[src/rtl/sprite_pkg.sv]
// Shared sprite constants: ids, direction codes, position widths and reset positions.
// Also used by the position-update datapath.
package sprite_pkg;

   localparam int NUM_SPRITES = 5;
   localparam int X_W         = 11;
   localparam int Y_W         = 10;
   localparam int BLOCK_STEP  = 15;

   localparam int PACMAN = 0;
   localparam int BLINKY = 1;
   localparam int PINKY  = 2;
   localparam int INKY   = 3;
   localparam int CLYDE  = 4;

   localparam logic [3:0] DIR_RIGHT = 4'b0001;
   localparam logic [3:0] DIR_UP    = 4'b0010;
   localparam logic [3:0] DIR_DOWN  = 4'b0100;
   localparam logic [3:0] DIR_LEFT  = 4'b1000;

   localparam logic [NUM_SPRITES-1:0][X_W-1:0] RESET_POS_X = {NUM_SPRITES{X_W'(10)}};
   localparam logic [NUM_SPRITES-1:0][Y_W-1:0] RESET_POS_Y = {NUM_SPRITES{Y_W'(10)}};

   typedef enum logic [2:0] {
      ST_IDLE,
      ST_ISSUE,
      ST_WAIT,
      ST_CAPTURE,
      ST_DONE
   } sched_state_t;

endpackage

[src/rtl/sprite_move_scheduler.sv]
// Walks the shared position updater across all sprites once per accepted tick,
// owns the sprite position registers and reports Pacman/ghost collisions.
module sprite_move_scheduler
   import sprite_pkg::*;
#(
   parameter int UPD_LATENCY    = 1,
   parameter int GHOST_TICK_DIV = 2
) (
   input  logic                        i_clk,
   input  logic                        i_rst,
   input  logic                        i_tick,
   input  logic                        i_pause,
   input  logic [3:0]                  i_dir_pacman,
   input  logic [4*(NUM_SPRITES-1)-1:0] i_dir_ghosts,
   output logic [X_W-1:0]              o_upd_curr_x,
   output logic [Y_W-1:0]              o_upd_curr_y,
   output logic [3:0]                  o_upd_dir,
   output logic [2:0]                  o_upd_sprite,
   input  logic [X_W-1:0]              i_upd_new_x,
   input  logic [Y_W-1:0]              i_upd_new_y,
   output logic [NUM_SPRITES*X_W-1:0]  o_pos_x_flat,
   output logic [NUM_SPRITES*Y_W-1:0]  o_pos_y_flat,
   output logic                        o_busy,
   output logic                        o_frame_done,
   output logic [NUM_SPRITES-2:0]      o_collide_mask,
   output logic                        o_overrun
);

   localparam int IDX_W  = 3;
   localparam int DIV_W  = (GHOST_TICK_DIV > 1) ? $clog2(GHOST_TICK_DIV) : 1;
   localparam int WAIT_W = (UPD_LATENCY > 1) ? $clog2(UPD_LATENCY) : 1;

   sched_state_t r_state, w_state_nxt;

   logic [IDX_W-1:0]                  r_idx;
   logic [DIV_W-1:0]                  r_div_cnt;
   logic                              r_ghosts_en;
   logic [WAIT_W-1:0]                 r_wait_cnt;
   logic [NUM_SPRITES-1:0][3:0]       r_dir;
   logic [NUM_SPRITES-1:0][X_W-1:0]   r_pos_x;
   logic [NUM_SPRITES-1:0][Y_W-1:0]   r_pos_y;
   logic [X_W-1:0]                    r_upd_curr_x;
   logic [Y_W-1:0]                    r_upd_curr_y;
   logic [3:0]                        r_upd_dir;
   logic [2:0]                        r_upd_sprite;
   logic                              r_busy;
   logic                              r_frame_done;
   logic                              r_overrun;
   logic [NUM_SPRITES-2:0]            r_collide;

   logic                              w_accept;
   logic                              w_last;
   logic                              w_wait_last;
   logic                              w_div_wrap;
   logic [NUM_SPRITES-2:0]            w_collide;

   // State register
   always_ff @(posedge i_clk) begin
      if (i_rst) r_state <= ST_IDLE;
      else       r_state <= w_state_nxt;
   end

   // Next-state logic
   always_comb begin
      w_state_nxt = r_state;
      case (r_state)
         ST_IDLE:    if (w_accept) w_state_nxt = ST_ISSUE;
         ST_ISSUE:   w_state_nxt = ST_WAIT;
         ST_WAIT:    if (w_wait_last) w_state_nxt = ST_CAPTURE;
         ST_CAPTURE: w_state_nxt = w_last ? ST_DONE : ST_ISSUE;
         ST_DONE:    w_state_nxt = ST_IDLE;
         default:    w_state_nxt = ST_IDLE;
      endcase
   end

   // Decode of the current state; with ghosts disabled Pacman is the last sprite
   always_comb begin
      w_accept    = (r_state == ST_IDLE) && i_tick && !i_pause;
      w_last      = (r_idx == IDX_W'(NUM_SPRITES-1)) || !r_ghosts_en;
      w_wait_last = (r_wait_cnt == WAIT_W'(UPD_LATENCY-1));
      w_div_wrap  = (r_div_cnt == DIV_W'(GHOST_TICK_DIV-1));
   end

   for (genvar g = 1; g < NUM_SPRITES; g++) begin : g_collide
      assign w_collide[g-1] = (r_pos_x[0] == r_pos_x[g]) && (r_pos_y[0] == r_pos_y[g]);
   end

   always_ff @(posedge i_clk) begin
      if (i_rst) begin
         r_idx        <= '0;
         r_div_cnt    <= '0;
         r_ghosts_en  <= 1'b0;
         r_wait_cnt   <= '0;
         r_dir        <= '0;
         r_pos_x      <= RESET_POS_X;
         r_pos_y      <= RESET_POS_Y;
         r_upd_curr_x <= '0;
         r_upd_curr_y <= '0;
         r_upd_dir    <= '0;
         r_upd_sprite <= '0;
         r_busy       <= 1'b0;
         r_frame_done <= 1'b0;
         r_overrun    <= 1'b0;
         r_collide    <= '0;
      end else begin
         // DONE still counts as busy, so a tick landing there is dropped
         r_overrun    <= i_tick && !i_pause && r_busy;
         r_frame_done <= (r_state == ST_DONE);

         if (w_accept) begin
            r_dir[0] <= i_dir_pacman;
            for (int g = 1; g < NUM_SPRITES; g++)
               r_dir[g] <= i_dir_ghosts[4*g-4 +: 4];
            r_busy      <= 1'b1;
            r_idx       <= '0;
            r_ghosts_en <= w_div_wrap;
            r_div_cnt   <= w_div_wrap ? '0 : r_div_cnt + DIV_W'(1);
         end

         case (r_state)
            ST_ISSUE: begin
               for (int i = 0; i < NUM_SPRITES; i++) begin
                  if (r_idx == IDX_W'(i)) begin
                     r_upd_curr_x <= r_pos_x[i];
                     r_upd_curr_y <= r_pos_y[i];
                     r_upd_dir    <= r_dir[i];
                  end
               end
               r_upd_sprite <= r_idx;
               r_wait_cnt   <= '0;
            end
            ST_WAIT: r_wait_cnt <= r_wait_cnt + WAIT_W'(1);
            ST_CAPTURE: begin
               for (int i = 0; i < NUM_SPRITES; i++) begin
                  if (r_idx == IDX_W'(i)) begin
                     r_pos_x[i] <= i_upd_new_x;
                     r_pos_y[i] <= i_upd_new_y;
                  end
               end
               if (!w_last) r_idx <= r_idx + IDX_W'(1);
            end
            ST_DONE: begin
               r_collide <= w_collide;
               r_busy    <= 1'b0;
            end
            default: ;
         endcase
      end
   end

   assign o_upd_curr_x   = r_upd_curr_x;
   assign o_upd_curr_y   = r_upd_curr_y;
   assign o_upd_dir      = r_upd_dir;
   assign o_upd_sprite   = r_upd_sprite;
   assign o_pos_x_flat   = r_pos_x;
   assign o_pos_y_flat   = r_pos_y;
   assign o_busy         = r_busy;
   assign o_frame_done   = r_frame_done;
   assign o_collide_mask = r_collide;
   assign o_overrun      = r_overrun;

endmodule

[config.mk]
export PLATFORM = ihp-sg13g2
export DESIGN_NAME = sprite_move_scheduler
export DESIGN_NICKNAME = d
export VERILOG_FILES = /design/src/rtl/sprite_pkg.sv /design/src/rtl/sprite_move_scheduler.sv
export SDC_FILE = /design/constraint.sdc
export NUM_CORES = 1
export LEC_CHECK = 0
export BUFFER_PORTS_ARGS = -buffer_cell sg13g2_buf_2
export CORE_MARGIN = 25
export CORE_UTILIZATION = 50
export DETAILED_ROUTE_END_ITERATION = 12
export MAX_ROUTING_LAYER = Metal4
export PLACE_DENSITY = 0.74
export SLEW_MARGIN = 20
export SYNTH_ARGS = -nofsm -noshare
export SYNTH_HDL_FRONTEND = slang
export SYNTH_SLANG_ARGS = --single-unit
[constraint.sdc]
create_clock -name i_clk -period 1.6 [get_ports i_clk]
set_clock_uncertainty 0.15 [all_clocks]
set_input_delay 0.16 -clock i_clk [delete_from_list [all_inputs] [get_ports i_clk]]
set_output_delay 0.16 -clock i_clk [all_outputs]
set_load 0.01 [all_outputs]
After elaboration in Yosys (flattened, before gate mapping). Cells that the tools add are included.

$add $sub $neg: 3. $mul: 0. Div/mod/pow operators: 0. Order comparisons: 0. Eq/ne operators: 18. Shifts and indexed selects: 0. Muxes and demuxes: 24. Bitwise logic cells: 0. Reduce and logical (&&, ||, !) cells: 23.

Operator list (count): $mux W11 (5); $mux W10 (5); $eq A11 B11 Y1 (4); $eq A10 B10 Y1 (4); $mux W4 (5); $mux W3 (6); $reduce_and A2 Y1 (7); $eq A3 B2 Y1 const B (4); $pmux W3 S4 (1); $logic_and A1 B1 Y1 (8); $eq A3 B1 Y1 const B (2); $eq A3 B3 Y1 const B (2); $logic_not A3 Y1 (2); $reduce_bool A5 Y1 (1); $ne A2 B2 Y1 const B (2); $add A3 B1 Y3 const B (1); $add A1 B1 Y1 const B (2); $logic_not A1 Y1 (2); $pmux W1 S2 (1); $reduce_bool A2 Y1 (1); $reduce_or A2 Y1 (1); $logic_or A1 B1 Y1 (1); $mux W1 (1).

Bits in registers: 169. Bits in latches: 0. RAM bits: 0. Memory bits (read-only): 0. Bits of input ports: 45. Logic and storage cells: 96. Memories: 0.

Logic depth before layout (Yosys ltp). Gate-level depths: netlist of run 1.

Depth in word-level cells: 6. Mapped depth: 9. Mapped depth without buffers: 5.

Worst setup path before layout of run 1. Ideal clock, no wire load.

Kind: register to register. Start point: register r_state[2]. End point: register r_pos_y, in the netlist o_pos_y_flat[13]. Arrival time: 0.973 ns. Data required time: 1.331 ns. Slack: 0.358 ns. Stages on the path, launching flop included: 9. Path buffers: 3. Cell sequence: dfrbpq_1 > buf_8 > nand3b_1 > buf_4 > nor2_2 > and2_1 > buf_2 > mux2_1 > or2_1.

Word-level cells in the longest chain between the ends: 2.

Ends and longest elaborated chain: start: declaration (line sprite_move_scheduler.sv:33) `sched_state_t r_state, w_state_nxt;`; start signal: assignment (line sprite_move_scheduler.sv:60) `else r_state <= w_state_nxt;`; $eq A3 B2 Y1 (line sprite_move_scheduler.sv:120) `case (r_state)`; $reduce_and A2 Y1 (no line); end signal: indexed assignment (line sprite_move_scheduler.sv:137) `r_pos_y[i] <= i_upd_new_y;`; end: declaration (line sprite_move_scheduler.sv:41) `logic [NUM_SPRITES-1:0][Y_W-1:0] r_pos_y;`.

Every way passes these cells. A chain may end at the register's enable or synchronous reset.

Worst setup path in the final report of run 1.
Start point: register r_state[1]. End point: register r_pos_y, in the netlist o_pos_y_flat[11].

Same word-level chain as after synthesis.

==> results.json, run 1 <==
{
  "status": "complete, but fails checks",
  "violations": "max-fanout violations",
  "min_path_type": "in -> reg",
  "place.gp.congestion": 0.6845,
  "crit_family": "simple AND/OR/NAND/NOR gates",
  "tns_ps": 0,
  "fanout_violations": 1,
  "via_per_inst": 5.775,
  "topRoutingLayerUsed": "Metal4",
  "n_fill_cell": 1669,
  "yosysTopAreaCell": "dfrbpq_1",
  "grt_max_degree": 17,
  "syn_inst": 1028,
  "detailedRoute.firstPassIterationCount": 5,
  "hold_end": "r_state[0]",
  "clk_latency_ps": 370,
  "grt_pass1_wl_um": 66140,
  "die_h_um": 234.7,
  "maxSlewHeadroom": 0.8345,
  "clk_transition_reported_paths_ps": 30,
  "path_class": "reg -> reg",
  "dp_hpwl_um": 35720,
  "ys_seq_area_frac": 0.4853,
  "arrival_ps": 1600,
  "drive_gt1_frac": 0.1905,
  "required_ps": 1690,
  "cts_made_buffers": 49,
  "wirelength_um": 45320,
  "clk_path_buf_depth": 3,
  "taps": 0,
  "io_buffers": 184,
  "syn_area_per_cell_um2": 16.60,
  "fin_cells": 1501,
  "final_antenna_net_count": 0,
  "path_max_fanout": 8,
  "initial_utilization": 0.5115,
  "finalCritPeriodShare": 0.9440,
  "cts_tree": "done",
  "route.metal4.wl_um": 2719,
  "worstHoldStart": "i_pause",
  "die_x_um": 234.7,
  "holdPathStages": 5,
  "grt_setup_unrepaired": "no",
  "wl_metal3_um": 19900,
  "power_w": 0.01179,
  "metal2_length_um": 22690,
  "max_freq_mhz": 662.1,
  "tightest_slew_ps": 414.9,
  "min_period_ps": 1510,
  "vdd_drop_max_uv": 5268,
  "antenna_cells": 0,
  "crit_path_end_kind": "register",
  "synth_area_mm2": 0.01706,
  "io_pins": 185,
  "crit_chain": "nand3b_1, nor2_2, nand2_1, buf_1, nand2_1, nand3_1",
  "synth_area_leaders": "dfrbpq_1, nand2_1, a21oi_1",
  "crit_path_top_delay_cell": "buf_1",
  "htreeDepth": 5,
  "core_area_mm2": 0.03336,
  "yosys_warnings": 1,
  "dieArea_mm2": 0.05509,
  "drc_errors": 0,
  "fin_nets": 1539,
  "cts_root_buf": "buf_8",
  "netlist.area_leader.share": 0.4853,
  "drv_cap": 0,
  "syn2layout_area_growth_pct": 29.15,
  "drtIter0Drc": 555,
  "post-route-util": 0.6606,
  "synth_seq_cells": 169,
  "startpoint_type": "register",
  "place_inst": 1397,
  "overflow": 0,
  "reg2reg_slack_ps": 90,
  "post_drt_wl_per_cell_um": 30.19,
  "worstReg2RegStart": "r_state[1]",
  "cpMostUsedCell": "nand2_1",
  "critPathMaxStageDelay_ps": 240,
  "slew_violations": 0,
  "rows": 48,
  "reg2reg_depth": 6,
  "power.density_mw_per_mm2": 535.2,
  "grt_antenna_before_repair": 0,
  "track_usage": 0.1492,
  "hold_viol_final": 0,
  "vias": 8669,
  "setup-violations-final": 0,
  "p_leak_nw": 845.5,
  "clkSinkCount": 169,
  "critPathBufInv": 1,
  "grt_pass1_vias": 8645,
  "ys_types": 34,
  "r2r-end": "o_pos_y_flat[11]"
}
[cells by family (layout without fill, tap and decap cells)]
logic type      count (synthesis)  after routing  share of synthesized area
simple gates                  409            409                     0.1960
compound gates                204            204                     0.1140
flops                         169            169                     0.4853
buf+inv                       122            427                    0.07306
xor+xnor                       86             86                    0.07317
mux                            37             37                    0.05807
other cells                     1            169                  0.0004254
[layout make-up]
cell class              instances  area (um2)  share of cell area
clock buffers                  49        1504             0.06826
repair buffers                340        3288              0.1492
multi-input cells             736        7530              0.3417
clock inverters                 9       48.99            0.002223
inverters                      29       157.9            0.007164
flip-flops and latches        169        8279              0.3757
tie cells                     169        1227             0.05567
[per-layer routing]
metal | vias up | GRT usage
Metal1 | 4364 | -
Metal2 | 3962 | 0.2662
Metal3 | 343 | 0.1691
Metal4 | 0 | 0.006914
Metal5 | - | -
[cell usage in the layout (no fill, tap or decap), types with 19 or more instances in the layout]
| cell | instances |
|---|---|
| buf_1 | 89 |
| o21ai_1 | 54 |
| inv_1 | 38 |
| buf_2 | 202 |
| xor2_1 | 76 |
| mux2_1 | 21 |
| tiehi | 169 |
| nor2_1 | 39 |
| nor4_1 | 19 |
| buf_8 | 35 |
| dlygate4sd3_1 | 44 |
| dfrbpq_1 | 169 |
| nor3_1 | 25 |
| nand2_1 | 241 |
| a21oi_1 | 131 |
[power breakdown]
group	total, W	internal, W	switching, W
sequential	0.00615	0.00601	0.000138
clock	0.00441	0.00298	0.00143
combinational	0.00123	0.000517	0.000709
[tightest hold or removal path: stages]
cell and delay (ps):
buf_2 50, nand2b_1 120, nor2_1 70, o21ai_1 140
nor2_1 50
[through the flow]
stage / setup slack (ps) / area (um2) / hold slack (ps)
3_5_place_dp: 8.881 / 19740 / 129.3
6_report: 89.60 / 22030 / 101.8
4_1_cts: 114.7 / 22030 / 98.98
3_3_place_gp: 90.45 / 19740 / 124.4
5_1_grt: 6.276 / 22030 / 119.6
2_1_floorplan: 357.6 / 18280 / 109.2
[registers in the layout, summed over array words and instances, names as in the netlist]
name / flops
o_frame_done: 1
r_div_cnt: 1
o_collide_mask: 4
o_overrun: 1
o_upd_curr_y: 10
r_wait_cnt: 1
o_busy: 1
o_pos_y_flat: 50
o_upd_curr_x: 11
r_idx: 3
o_pos_x_flat: 55
r_ghosts_en: 1
o_upd_dir: 4
r_state: 3
r_dir: 20
o_upd_sprite: 3
[synthesized netlist by cell type (all sizes together)]
library cell,n
a21o,1
a21oi,139
a221oi,8
a22oi,2
and2,7
and3,1
buf,93
dfrbpq,169
inv,29
mux2,21
mux4,16
nand2,255
nand2b,4
nand3,13
nand3b,5
nand4,8
nor2,42
nor2b,15
nor3,27
nor4,21
o21ai,54
or2,11
tiehi,1
xnor2,10
xor2,76
[how the worst max path moves through the flow]
stage / startpoint / to / cells after the start
finish: r_state[1] / o_pos_y_flat[11] / 6
global route: r_state[0] / o_upd_curr_y[7] / 6
CTS: r_state[1] / o_pos_x_flat[13] / 6
detailed placement: r_state[1] / o_pos_y_flat[2] / 6
global placement: r_state[1] / o_pos_x_flat[10] / 6
floorplan: r_state[2] / o_pos_y_flat[13] / 8
[repair_timing]
action                                  4_1_cts  5_1_grt
cloned                                        0        0
endpoints found under the hold margin       129        0
hold buffers                                 44        0
resized for setup                             0        2
setup buffers                                 2        0
pin swaps                                     1        0
endpoints found under the setup margin        2        2
Note: power is estimated with default switching activity, not from simulation.
==> run 2, diff against run 1 <==
--- a/config.mk
+++ b/config.mk
@@ -7,10 +7,11 @@
 export LEC_CHECK = 0
 export BUFFER_PORTS_ARGS = -buffer_cell sg13g2_buf_2
 export CORE_MARGIN = 25
-export CORE_UTILIZATION = 50
+export CORE_UTILIZATION = 55
+export CTS_BUF_LIST = sg13g2_buf_16
 export DETAILED_ROUTE_END_ITERATION = 12
 export MAX_ROUTING_LAYER = Metal4
-export PLACE_DENSITY = 0.74
+export PLACE_DENSITY = 0.8
 export SLEW_MARGIN = 20
 export SYNTH_ARGS = -nofsm -noshare
 export SYNTH_HDL_FRONTEND = slang
==> results.json, run 2 (synthesis results as in run 1) <==
{
  "detailedRoute.firstPassIterationCount": 4,
  "fin_nets": 1533,
  "holdPathStages": 5,
  "largest_register_ffs": 55,
  "initial_utilization": 0.5585,
  "fanout_violations": 1,
  "drtIter0Drc": 690,
  "clk_latency_ps": 290,
  "p_int_w": 0.01099,
  "critPathBufInv": 1,
  "critPathMaxStageDelay_ps": 290,
  "rows": 46,
  "final_antenna_net_count": 0,
  "drc_errors": 0,
  "grt_setup_unrepaired": "yes",
  "tightest_slew_ps": 406.6,
  "whs_ps": 121.7,
  "clkPwrFrac": 0.452,
  "syn2layout_area_growth_pct": 33.12,
  "min_period_ps": 1562,
  "vias": 8974,
  "p_leak_nw": 661.8,
  "required_ps": 1610,
  "htreeDepth": 5,
  "clkSinkCount": 169,
  "status": "complete, but fails checks",
  "cts_root_buf": "buf_16",
  "dieArea_mm2": 0.05113,
  "die_x_um": 226.1,
  "antenna_cells": 0,
  "hold_viol_final": 0,
  "worstReg2RegStart": "r_state[2]",
  "worstHoldStart": "i_pause",
  "track_usage": 0.1678,
  "switching_share": 0.1898,
  "mostFrequentLayoutCells": "nand2_1, buf_2, dfrbpq_1, tiehi, a21oi_1",
  "crit_path_end_kind": "register",
  "vdd_drop_max_uv": 7880,
  "post-route-util": 0.7435,
  "via_per_inst": 6.003,
  "grt_pass1_wl_um": 69720,
  "clk_path_buf_depth": 3,
  "r2r-end": "o_pos_x_flat[2]",
  "path_class": "reg -> reg",
  "reg2reg_depth": 6,
  "cpMostUsedCell": "nand2_1",
  "p_switching_w": 0.002574,
  "maxSlewHeadroom": 0.8378,
  "final_common_cell": "nand2_1",
  "p_comb_frac": 0.093,
  "slew_violations": 0,
  "setup-violations-final": 0,
  "dp_hpwl_um": 35690,
  "max_freq_mhz": 640.1,
  "drive_gt1_frac": 0.1960,
  "taps": 0,
  "crit_family": "simple AND/OR/NAND/NOR gates",
  "grt_max_degree": 17,
  "reg2reg_slack_ps": 40,
  "grt_antenna_before_repair": 0,
  "post_drt_wl_per_cell_um": 31.66,
  "finalCritPeriodShare": 0.9764,
  "io_pins": 185,
  "hold_end": "r_ghosts_en",
  "die_h_um": 226.1,
  "grt_pass1_vias": 8811,
  "core_area_mm2": 0.03055,
  "startpoint_type": "register",
  "path_max_fanout": 8,
  "n_fill_cell": 1341,
  "drv_cap": 0,
  "power.density_mw_per_mm2": 597.4,
  "violations": "max-fanout violations",
  "io_buffers": 184,
  "wirelength_um": 47330,
  "crit_path_top_delay_cell": "nand2_1",
  "arrival_ps": 1570,
  "place.gp.congestion": 0.6911,
  "crit_chain": "nand3b_1, nor2_2, nand2_1, buf_2, nand2_1, a21oi_1",
  "cts_tree": "done",
  "min_path_type": "in -> reg",
  "seqPwrFrac": 0.455,
  "clk_transition_reported_paths_ps": 20,
  "overflow": 0,
  "cts_made_buffers": 49
}
-- run 2: changes by cell type in the layout (fill, tap and decap cells not counted) --
| cell | before | now |
|---|---|---|
| buf_2 | 202 | 211 |
| buf_1 | 89 | 76 |
| buf_4 | 3 | 1 |
| buf_16 | 16 | 49 |
| buf_8 | 35 | 2 |
-- run 2: worst max-delay path by stage --
| stage | startpoint | endpoint | slack (ps) | depth (start not counted) |
|---|---|---|---|---|
| global placement | r_idx[0] | o_pos_y_flat[5] | 150 | 7 |
| detailed placement | r_idx[0] | o_pos_y_flat[4] | 130 | 7 |
| global route | r_state[2] | o_pos_x_flat[2] | -40 | 6 |
| floorplan | r_state[2] | o_pos_y_flat[13] | 360 | 8 |
| CTS | r_state[2] | o_pos_x_flat[20] | 30 | 6 |
| finish | r_state[2] | o_pos_x_flat[2] | 40 | 6 |
-- run 2: per-stage QoR --
step	area, um2	worst slack [ps]	std cells	power [W]	TNS [ps]
after floorplan	18280	357.6	1196	0.006928	0
after global placement	19710	153.9	1393	0.007329	0
after detailed placement	19710	131.3	1393	0.007366	0
after CTS	22700	31.73	1495	0.01353	0
after global routing	22710	-41.21	1495	0.01391	-255.9
final	22710	37.80	1495	0.01357	0
-- run 2: layout make-up --
cell class                      count  area, um2  area share
Clock buffer                       49       2223     0.09787
Sequential cell                   169       8279      0.3645
Clock inverter                      9      48.99    0.002157
Timing Repair Buffer              334       3246      0.1429
Inverter                           29      157.9    0.006951
Multi-Input combinational cell    736       7530      0.3315
Tie cell                          169       1227     0.05401
-- run 2: power groups by stage --
| stage | clock network, W | registers (W) | logic (W) |
|---|---|---|---|
| CTS | 0.00612 | 0.00618 | 0.00124 |
| floorplan | 0 | 0.00618 | 0.000750 |
| finish | 0.00613 | 0.00618 | 0.00126 |
| global route | 0.00632 | 0.00620 | 0.00139 |
| global placement | 0 | 0.00620 | 0.00113 |
| detailed placement | 0 | 0.00621 | 0.00116 |
-- run 2: timing repair --
item	4_1_cts	5_1_grt
hold buffers	44	0
hold endpoints to repair	121	0
gates resized for setup	0	6
setup buffers	0	0
endpoints found under the setup margin	0	39
-- run 2: metal layers --
| metal | global-route usage | part of all wire | wire length, um | up-vias |
|---|---|---|---|---|
| Metal5 | - | 0 | 0 | - |
| Metal3 | 0.1808 | 0.42 | 20020 | 454 |
| Metal4 | 0.007962 | 0.071 | 3375 | 0 |
| Metal1 | - | - | - | 4331 |
| Metal2 | 0.3109 | 0.51 | 23940 | 4189 |
-- run 2: worst reg2reg max path, stage delays in order (launching register included) --
cell and delay [ps]:
dfrbpq_1 230, nand3b_1 190, nor2_2 200, nand2_1 290, buf_2 220, nand2_1 90
a21oi_1 70
